File: src/rtl/router_pkg.sv
// Shared router constants: port indices and packet field positions.
package router_pkg;

    localparam int unsigned PORT_N    = 0;
    localparam int unsigned PORT_S    = 1;
    localparam int unsigned PORT_E    = 2;
    localparam int unsigned PORT_W    = 3;
    localparam int unsigned PORT_PE   = 4;
    localparam int unsigned NUM_PORTS = 5;

    localparam int unsigned NUM_VC    = 2;

    // Packet field positions within the 64-bit flit.
    localparam int unsigned VC_BIT     = 63;
    localparam int unsigned DX_BIT     = 62;
    localparam int unsigned DY_BIT     = 61;
    localparam int unsigned HX_MSB     = 55;
    localparam int unsigned HX_LSB     = 52;
    localparam int unsigned HY_MSB     = 51;
    localparam int unsigned HY_LSB     = 48;
    localparam int unsigned SX_MSB     = 47;
    localparam int unsigned SX_LSB     = 40;
    localparam int unsigned SY_MSB     = 39;
    localparam int unsigned SY_LSB     = 32;
    localparam int unsigned PAYLOAD_MSB = 31;
    localparam int unsigned PAYLOAD_LSB = 0;

endpackage

File: src/rtl/router_out_arbiter_if.sv
// Request/grant bundle between the router datapath and one output arbiter.
interface router_out_arbiter_if
    import router_pkg::*;
#(
    parameter int unsigned NUM_IN = NUM_PORTS,
    parameter int unsigned IDX_W  = 3
);

    logic                phase_internal;
    logic [NUM_IN-1:0]   req;
    logic [NUM_IN-1:0]   req_vc;
    logic [NUM_VC-1:0]   obuf_full;
    logic [NUM_IN-1:0]   gnt;
    logic                gnt_valid;
    logic [IDX_W-1:0]    gnt_idx;
    logic                gnt_vc;
    logic [IDX_W-1:0]    rr_ptr;

    // Datapath side: raises requests, consumes grants.
    modport master (
        output phase_internal, req, req_vc, obuf_full,
        input  gnt, gnt_valid, gnt_idx, gnt_vc, rr_ptr
    );

    // Arbiter side.
    modport slave (
        input  phase_internal, req, req_vc, obuf_full,
        output gnt, gnt_valid, gnt_idx, gnt_vc, rr_ptr
    );

endinterface

File: src/rtl/router_out_arbiter_rr_prio_pick.sv
// Round-robin pick: first set elig bit scanning from ptr upward, wrapping.
module rr_prio_pick
    import router_pkg::*;
#(
    parameter int unsigned NUM_IN = NUM_PORTS,
    parameter int unsigned IDX_W  = 3
) (
    input  logic [NUM_IN-1:0] elig_i,
    input  logic [IDX_W-1:0]  ptr_i,
    output logic [NUM_IN-1:0] onehot_o,
    output logic [IDX_W-1:0]  idx_o,
    output logic              any_o
);

    localparam logic [IDX_W-1:0] LAST_IDX = IDX_W'(NUM_IN - 1);

    // Rotate by ptr, take the first hit, map back to the absolute index.
    always_comb begin
        int unsigned base;
        int unsigned pos;
        logic [IDX_W-1:0] pos_idx;
        logic found;

        onehot_o = '0;
        idx_o    = '0;
        any_o    = 1'b0;
        found    = 1'b0;
        pos      = 0;
        pos_idx  = '0;
        // An out-of-range pointer is treated as 0.
        base     = (ptr_i > LAST_IDX) ? 0 : 32'(ptr_i);

        for (int unsigned k = 0; k < NUM_IN; k++) begin
            pos = base + k;
            if (pos >= NUM_IN) begin
                pos = pos - NUM_IN;
            end
            pos_idx = IDX_W'(pos);
            if (!found && elig_i[pos_idx]) begin
                found             = 1'b1;
                onehot_o[pos_idx] = 1'b1;
                idx_o             = pos_idx;
            end
        end
        any_o = found;
    end

endmodule

File: src/rtl/router_out_arbiter.sv
// Per-output-port round-robin arbiter with VC-full skipping and phase gating.
module router_out_arbiter
    import router_pkg::*;
#(
    parameter int unsigned NUM_IN = NUM_PORTS,
    parameter int unsigned IDX_W  = 3
) (
    input  logic                  clk,
    input  logic                  reset,
    router_out_arbiter_if.slave   arb
);

    localparam logic [IDX_W-1:0] LAST_IDX = IDX_W'(NUM_IN - 1);

    logic [IDX_W-1:0]  rr_ptr_q;
    logic [IDX_W-1:0]  rr_ptr_d;
    logic [NUM_IN-1:0] elig;
    logic [NUM_IN-1:0] pick_onehot;
    logic [IDX_W-1:0]  pick_idx;
    logic              pick_any;
    logic              grant;

    // A request is eligible only if its target VC buffer has room.
    always_comb begin
        elig = '0;
        for (int unsigned i = 0; i < NUM_IN; i++) begin
            elig[i] = arb.req[i] & ~arb.obuf_full[arb.req_vc[i]];
        end
    end

    rr_prio_pick #(
        .NUM_IN (NUM_IN),
        .IDX_W  (IDX_W)
    ) u_pick (
        .elig_i   (elig),
        .ptr_i    (rr_ptr_q),
        .onehot_o (pick_onehot),
        .idx_o    (pick_idx),
        .any_o    (pick_any)
    );

    // Grant qualification and next pointer (one past the winner, wrapping).
    always_comb begin
        grant    = arb.phase_internal & ~reset & pick_any;
        rr_ptr_d = (pick_idx >= LAST_IDX) ? '0 : pick_idx + IDX_W'(1);
    end

    // Pointer advances only on an actual grant so idle cycles keep fairness.
    always_ff @(posedge clk) begin
        if (reset) begin
            rr_ptr_q <= '0;
        end else if (grant) begin
            rr_ptr_q <= rr_ptr_d;
        end
    end

    assign arb.gnt       = grant ? pick_onehot : '0;
    assign arb.gnt_valid = grant;
    assign arb.gnt_idx   = grant ? pick_idx : '0;
    assign arb.gnt_vc    = grant & (|(pick_onehot & arb.req_vc));
    assign arb.rr_ptr    = reset ? '0 : rr_ptr_q;

endmodule

File: src/flat_wrapper.sv
// flat-port wrapper written by rule: the top's interface ports become plain ports
module router_out_arbiter_flat import router_pkg::*;
#(
    parameter int unsigned NUM_IN = NUM_PORTS,
    parameter int unsigned IDX_W  = 3
)
  (clk, reset, arb_phase_internal, arb_req, arb_req_vc, arb_obuf_full, arb_gnt, arb_gnt_valid, arb_gnt_idx, arb_gnt_vc, arb_rr_ptr);
  router_out_arbiter_if #(.NUM_IN(NUM_IN), .IDX_W(IDX_W)) arb_i ();
  input  logic clk;
  input  logic reset;
  input wire logic [$bits(arb_i.phase_internal)-1:0] arb_phase_internal;
  input wire logic [$bits(arb_i.req)-1:0] arb_req;
  input wire logic [$bits(arb_i.req_vc)-1:0] arb_req_vc;
  input wire logic [$bits(arb_i.obuf_full)-1:0] arb_obuf_full;
  output wire logic [$bits(arb_i.gnt)-1:0] arb_gnt;
  output wire logic [$bits(arb_i.gnt_valid)-1:0] arb_gnt_valid;
  output wire logic [$bits(arb_i.gnt_idx)-1:0] arb_gnt_idx;
  output wire logic [$bits(arb_i.gnt_vc)-1:0] arb_gnt_vc;
  output wire logic [$bits(arb_i.rr_ptr)-1:0] arb_rr_ptr;
  assign arb_i.phase_internal = arb_phase_internal;
  assign arb_i.req = arb_req;
  assign arb_i.req_vc = arb_req_vc;
  assign arb_i.obuf_full = arb_obuf_full;
  assign arb_gnt = arb_i.gnt;
  assign arb_gnt_valid = arb_i.gnt_valid;
  assign arb_gnt_idx = arb_i.gnt_idx;
  assign arb_gnt_vc = arb_i.gnt_vc;
  assign arb_rr_ptr = arb_i.rr_ptr;
  router_out_arbiter #(.NUM_IN(NUM_IN), .IDX_W(IDX_W)) u_core (.clk(clk), .reset(reset), .arb(arb_i));
endmodule
File: config.mk
export PLATFORM = ihp-sg13g2
export DESIGN_NAME = router_out_arbiter_flat
export DESIGN_NICKNAME = d
export VERILOG_FILES = /design/src/rtl/router_pkg.sv /design/src/rtl/router_out_arbiter_if.sv /design/src/rtl/router_out_arbiter_rr_prio_pick.sv /design/src/rtl/router_out_arbiter.sv /design/src/flat_wrapper.sv
export SDC_FILE = /design/constraint.sdc
export NUM_CORES = 1
export LEC_CHECK = 0
export ABC_CLOCK_PERIOD_IN_PS = 2130
export BUFFER_PORTS_ARGS = -buffer_cell sg13g2_buf_2
export CAP_MARGIN = 15
export CORE_MARGIN = 20
export CORE_UTILIZATION = 50
export DETAILED_ROUTE_END_ITERATION = 10
export PLACE_DENSITY = 0.77
export SYNTH_ARGS = -nofsm -noshare
export SYNTH_HDL_FRONTEND = slang
export SYNTH_SLANG_ARGS = --single-unit
File: constraint.sdc
create_clock -name clk -period 2.13 [get_ports clk]
set_input_delay 0.1065 -clock clk [delete_from_list [all_inputs] [get_ports clk]]
set_output_delay 0.1065 -clock clk [all_outputs]
set_load 0.005 [all_outputs]
==> results of run 1 <==
==> worst min-delay path by stage <==
stage / start / to / slack (ns) / cells after the start
after floorplan: reset / arb_rr_ptr[1] / 0.24 / 1
after global placement: reset / u_core.rr_ptr_q[0] / 0.37 / 4
after detailed placement: reset / u_core.rr_ptr_q[0] / 0.37 / 4
after CTS: reset / u_core.rr_ptr_q[0] / 0.22 / 4
after global routing: reset / u_core.rr_ptr_q[1] / 0.23 / 3
final: reset / u_core.rr_ptr_q[0] / 0.23 / 4
==> metal layers <==
layer | vias to the layer above | global-route usage [%]
Metal1 | 834 | -
Metal2 | 764 | 20.6
Metal3 | 122 | 11.1
Metal4 | 2 | 0.219
Metal5 | - | 0
==> what timing repair did <==
action	4_1_cts	5_1_grt
endpoints found under the setup margin	1	3
resized for setup	2	7
pin swaps	0	6
setup buffers	0	6
==> power by group through the flow <==
stage | clock (mW) | sequential (mW) | combinational [mW]
after CTS | 0.0480 | 0.117 | 0.734
final | 0.0473 | 0.119 | 0.799
after global placement | 0 | 0.116 | 0.722
after global routing | 0.0535 | 0.121 | 0.867
after detailed placement | 0 | 0.117 | 0.729
after floorplan | 0 | 0.109 | 0.614
==> worst max-delay path: stages (launching register included) <==
cell      delay [ns]
dfrbpq_2        0.23
nor2_2          0.12
buf_2           0.13
and2_2          0.15
nand2_2         0.07
a221oi_1        0.17
and4_1          0.23
buf_1           0.14
a221oi_1        0.13
nor3_1          0.16
a22oi_1         0.12
nand3b_1        0.07
buf_2           0.08
==> synthesized netlist by cell type, types with 6 or more instances <==
| master | n | area [sq um] |
|---|---|---|
| a21o_1 | 6 | 76.2 |
| a21oi_1 | 11 | 99.8 |
| a221oi_1 | 10 | 145 |
| a22oi_1 | 7 | 75.9 |
| buf_8 | 6 | 142 |
| inv_1 | 12 | 65.3 |
| nand2_1 | 17 | 123 |
| nand2b_1 | 10 | 90.7 |
| nand3_1 | 10 | 90.7 |
| nand3b_1 | 7 | 88.9 |
| nand4_1 | 11 | 120 |
| nor2_1 | 21 | 152 |
| nor3_1 | 11 | 99.8 |
| o21ai_1 | 17 | 154 |
==> cells in the final DEF, fill, tap and decap left out <==
cell type | Yosys | final
or4_1 | 1 | 1
nand3_1 | 10 | 10
mux2_2 | 2 | 2
and4_1 | 2 | 2
buf_2 | 0 | 36
nand3b_1 | 7 | 7
nand2_1 | 17 | 17
mux2_1 | 4 | 4
nand2b_1 | 10 | 10
nor3_1 | 11 | 11
and2_1 | 4 | 4
nand4_1 | 11 | 11
nor2_2 | 2 | 3
and2_2 | 1 | 1
dfrbpq_1 | 3 | 2
tiehi | 1 | 3
a221oi_1 | 10 | 10
a21oi_2 | 2 | 3
and4_2 | 1 | 1
o21ai_1 | 17 | 17
nand2_2 | 1 | 1
nor2_1 | 21 | 20
a22oi_1 | 7 | 7
or3_1 | 2 | 2
dfrbpq_2 | 0 | 1
or4_2 | 1 | 1
nor2b_1 | 5 | 5
or2_1 | 1 | 1
inv_1 | 12 | 13
a21o_2 | 1 | 1
nand2b_2 | 1 | 1
a21o_1 | 6 | 6
buf_4 | 3 | 1
buf_1 | 5 | 31
a21oi_1 | 11 | 10
==> logic make-up after synthesis <==
logic type	after synthesis	share of synthesized area [%]
buf+inv	27	15.0
compound gates	54	26.9
flops	3	6.65
mux	6	5.09
other cells	1	0.328
simple gates	109	46.0
==> layout make-up <==
| class | instances | area, sq um | area share, % |
|---|---|---|---|
| Inverter | 12 | 65.3 | 2.57 |
| Timing Repair Buffer | 65 | 539 | 21.2 |
| Tie cell | 3 | 21.8 | 0.857 |
| Sequential cell | 3 | 149 | 5.86 |
| Clock inverter | 1 | 5.44 | 0.214 |
| Multi-Input combinational cell | 169 | 1730 | 68.2 |
| Clock buffer | 3 | 27.2 | 1.07 |
==> stage by stage <==
step           std cells  worst slack (ns)
2_1_floorplan        202             0.481
3_3_place_gp         246             0.194
3_5_place_dp         246             0.120
4_1_cts              250           0.00113
5_1_grt              256           -0.0203
6_report             256            0.0932
==> run_results.csv, run 1 <==
group,metric,value,unit
pwr,clkPwrFrac,4.9,%
die,nWellTaps,0,
drt,drtAntennaViolNets,0,
place,dpl-instance-area,2440,sq um
timing,fanout_violations,0,
final_layout,syn_to_final_growth,14.9,%
critical_path,crit_fanout,8,
pwr,p_int,0.452,mW
drt,drtPass1Iterations,4,
critical_path,ff2ff_path_depth,13,
run_status,status,"completed",
clock_network,clk_pin_slew_worst_paths,0.03,ns
timing,hold_viol_final,0,
timing,slew_headroom,90.2,%
pwr,combPwrFrac,82.8,%
critical_path,r2r-end,"u_core.rr_ptr_q[1]",
timing,clock.fmax,0.491,GHz
drt,wl_metal4,629,microns
synth,syn_avg_cell_area,11.0,sq um
critical_path,r2r_slack,0.29,ns
final_layout,finish.utilization,63.4,%
timing,setup_tns,0,ns
clock_network,cts_max_path_buffers,2,
clock_network,clk_latency,0.14,ns
final_layout,nets,272,
die,die_w,106,microns
die,die_h,106,microns
drt,wl_metal3,2600,microns
final_layout,nFillCells,239,
final_layout,antennaDiodeCount,0,
critical_path,critPathLaunchType,"flip-flop",
critical_path,rr_startpoint,"u_core.rr_ptr_q[0]",
pwr,p_switching,0.512,mW
final_layout,reg_top3,"u_core.rr_ptr_q x3",
pwr,seq_power_share,12.3,%
drt,wire_per_inst,24.8,microns
pwr,ir_drop,0.00534,V
grt,grt.overflow.total,0,
place,dp_hpwl,5290,microns
clock_network,cts-root-buf,"buf_2",
timing,maxSlewViolCount,0,
synth,synthCells,200,
clock_network,htreeDepth,1,
synth,yosysWarnings,1,
die,rows,16,
pwr,switching_share,53.1,%
timing,worst_pin_slew,0.247,ns
synth,yosys_register_bits,3,
clock_network,cts_buffers,3,
critical_path,cp.arrival,1.93,ns
synth,ys.flop_type,"dfrbpq_1",
final_layout,largest_register,"u_core.rr_ptr_q",
final_layout,largest_reg_flops,3,
critical_path,timing.critical_path.from,"u_core.rr_ptr_q[1]",
timing,min_period,2.04,ns
pwr,p_per_area,380,nW/um^2
timing,hold_ws,0.227,ns
timing,fin_skew,0.00309,ns
grt,grt_first_pass_wirelength,9990,microns
synth,ys_seq_area_share,6.65,%
critical_path,worstSetupEndpointType,"output port",
timing,finalSetupViolations,0,
clock_network,tritoncts,"done",
drt,wirelength,6340,microns
place,port_buffers,27,
grt,antenna_found_initial,0,
final_layout,design_area,2540,sq um
pwr,power,0.964,mW
final_layout,drive_above_1_share,20.3,%
synth,ys_types,35,
drt,top_layer,"Metal5",
die,die_area,11300,sq um
critical_path,critPathKind,"reg2out",
clock_network,cts.sink_count,3,
flow_run,max_cap_viol_count,0,
die,initial_utilization,55.2,%
critical_path,required,2.02,ns
die,core_area,4010,sq um
drt,via_count,1722,
hold_path,min_path_type,"in2reg",
pwr,leakage,103,nW
clock_network,hold_buffers,0,
timing,fin_crit_sh,95.6,%
grt,track_usage,7.65,%
drt,avgViaCountPerCell,6.73,
drt,drt_iter0_markers,251,
grt,grt_start_max_net_pins,9,
drt,wirelength_metal2,3110,microns
die,io_pins,28,
place,place_congestion,0.532,
drt,drc,0,
critical_path,crit_path_end,"arb_gnt_vc",
grt,grt_pass1_vias,1623,
synth,syn_area,2210,sq um
Note: power is estimated with default switching activity, not from simulation.
==> run 2: changes to the inputs <==
CORE_UTILIZATION = 40   (was 50)
PLACE_DENSITY = 0.65   (was 0.77)
SKIP_CTS_REPAIR_TIMING = 1   (was unset)
==> run_results.csv, run 2 (synthesized netlist as in run 1, its figures left out) <==
group,metric,value,unit
grt,grt.overflow.total,0,
die,die_w,114,microns
clock_network,tritoncts,"done",
final_layout,syn_to_final_growth,17.8,%
clock_network,htreeDepth,1,
timing,fin_skew,0.00205,ns
pwr,leakage,158,nW
final_layout,reg_top3,"u_core.rr_ptr_q x3",
drt,wirelength,6540,microns
drt,wirelength_metal2,2920,microns
pwr,p_per_area,392,nW/um^2
final_layout,largest_reg_flops,3,
critical_path,critPathLaunchType,"flip-flop",
drt,drt_iter0_markers,154,
final_layout,nFillCells,330,
critical_path,required,2.02,ns
die,die_h,114,microns
grt,grt_start_max_net_pins,9,
grt,antenna_found_initial,0,
final_layout,design_area,2600,sq um
die,nWellTaps,0,
place,port_buffers,27,
timing,maxSlewViolCount,0,
drt,via_count,1742,
final_layout,drive_above_1_share,20.3,%
clock_network,cts_max_path_buffers,2,
flow_run,max_cap_viol_count,0,
final_layout,register_area,152,sq um
die,io_pins,28,
clock_network,clk_latency,0.16,ns
timing,slew_headroom,87.9,%
critical_path,crit_fanout,8,
final_layout,nets,277,
clock_network,cts_buffers,3,
critical_path,cp.arrival,1.95,ns
grt,grt_pass1_vias,1609,
critical_path,cpMostUsedCell,"buf_2",
critical_path,critPathKind,"reg2out",
place,post-place-cells,243,
place,dpl-instance-area,2420,sq um
final_layout,layout_common_cells,"38 x buf_1, 31 x buf_2, 20 x nor2_1",
clock_network,clk_pin_slew_worst_paths,0.03,ns
grt,grt_first_pass_wirelength,9680,microns
drt,wire_per_inst,25.0,microns
drt,avgViaCountPerCell,6.67,
final_layout,multi_input_area,1730,sq um
hold_path,min_from,"reset",
drt,drtPass1Iterations,4,
timing,fanout_violations,0,
critical_path,worstSetupEndpointType,"output port",
critical_path,rr_startpoint,"u_core.rr_ptr_q[2]",
die,die_area,13100,sq um
pwr,ir_drop,0.00453,V
timing,hold_viol_final,0,
die,rows,18,
die,core_area,5030,sq um
place,pre_cts_ws,0.0465,ns
drt,drc,0,
run_status,status,"completed",
clock_network,cts-root-buf,"buf_4",
die,initial_utilization,43.9,%
final_layout,largest_register,"u_core.rr_ptr_q",
timing,hold_ws,0.206,ns
final_layout,final_common_cell,"buf_1",
critical_path,timing.critical_path.from,"u_core.rr_ptr_q[2]",
timing,clock.fmax,0.486,GHz
drt,wl_metal4,377,microns
timing,finalSetupViolations,0,
critical_path,cpPeakStageDelay,0.29,ns
timing,min_period,2.06,ns
drt,wl_metal3,3240,microns
critical_path,cp_top_family,"buffers and inverters",
critical_path,slowest_stage,"a221oi_1",
final_layout,fin_cells,261,
critical_path,path_buf_inv,5,
hold_path,min_path_type,"in2reg",
drt,top_layer,"Metal4",
timing,fin_crit_sh,96.6,%
final_layout,antennaDiodeCount,0,
critical_path,worstPathCellList,"buf_8 > nor2b_2 > nand3b_1 > nand4_1 > a221oi_1 > buf_2 > buf_2 > a21o_1 > nand4_1 > a221oi_1 > buf_2 > a22oi_1 > nand3b_1 > buf_2",
timing,worst_pin_slew,0.303,ns
grt,track_usage,6.71,%
timing,setup_slack,0.0728,ns
place,dp_hpwl,5210,microns
place,place_congestion,0.553,
drt,drtAntennaViolNets,0,
clock_network,cts.sink_count,3,
==> run 2: cell types whose count changed in the layout (fill, tap and decap cells not counted), sizes merged <==
cell,before,now
buf,68,73
==> run 2: power by group <==
part,total (mW),internal [mW],switching [mW]
Sequential,0.128,0.104,0.0242
Combinational,0.820,0.337,0.483
Clock,0.0736,0.0525,0.0210
Total,1.02,0.493,0.528
==> run 2: per-stage QoR <==
stage | TNS, ns | power (mW) | util, %
after floorplan | 0 | 0.723 | -
after global routing | -0.106 | 1.09 | 51.8
after detailed placement | 0 | 0.840 | 48.1
final | 0 | 1.02 | 51.8
after CTS | -0.255 | 0.919 | 49.0
after global placement | 0 | 0.844 | 48.1
==> run 2: path summary, 6_finish.rpt <==
| path | slack, ns | endpoint | depth (start not counted) |
|---|---|---|---|
| setup / recovery | 0.07 | arb_gnt_vc | 14 |
| hold / removal | 0.21 | u_core.rr_ptr_q[1] | 3 |
| setup reg to reg | 0.25 | u_core.rr_ptr_q[1] | 13 |
| hold reg to reg | 0.73 | u_core.rr_ptr_q[0] | 6 |
==> run 2: layout make-up <==
cell class	instances	area share, %
inverters	12	2.51
flip-flops and latches	3	5.85
clock inverters	1	0.209
tie cells	3	0.836
clock buffers	3	1.67
repair buffers	70	22.3
multi-input cells	169	66.6
==> run 2: worst register-to-register path: stages, from the launching register on <==
cell and delay [ns]:
dfrbpq_2 0.22, buf_8 0.10, nor2b_2 0.05, nand3b_1 0.05
nand4_1 0.11, a221oi_1 0.29, buf_2 0.19, buf_1 0.10
nand2b_1 0.07, nand3_1 0.08, a221oi_1 0.19, buf_1 0.14
nand2b_1 0.06, a21o_1 0.11
==> run 2: layer usage <==
layer,track usage [%],vias up
Metal3,12.0,93
Metal2,15.2,806
Metal5,0,-
Metal1,-,843
Metal4,0,0
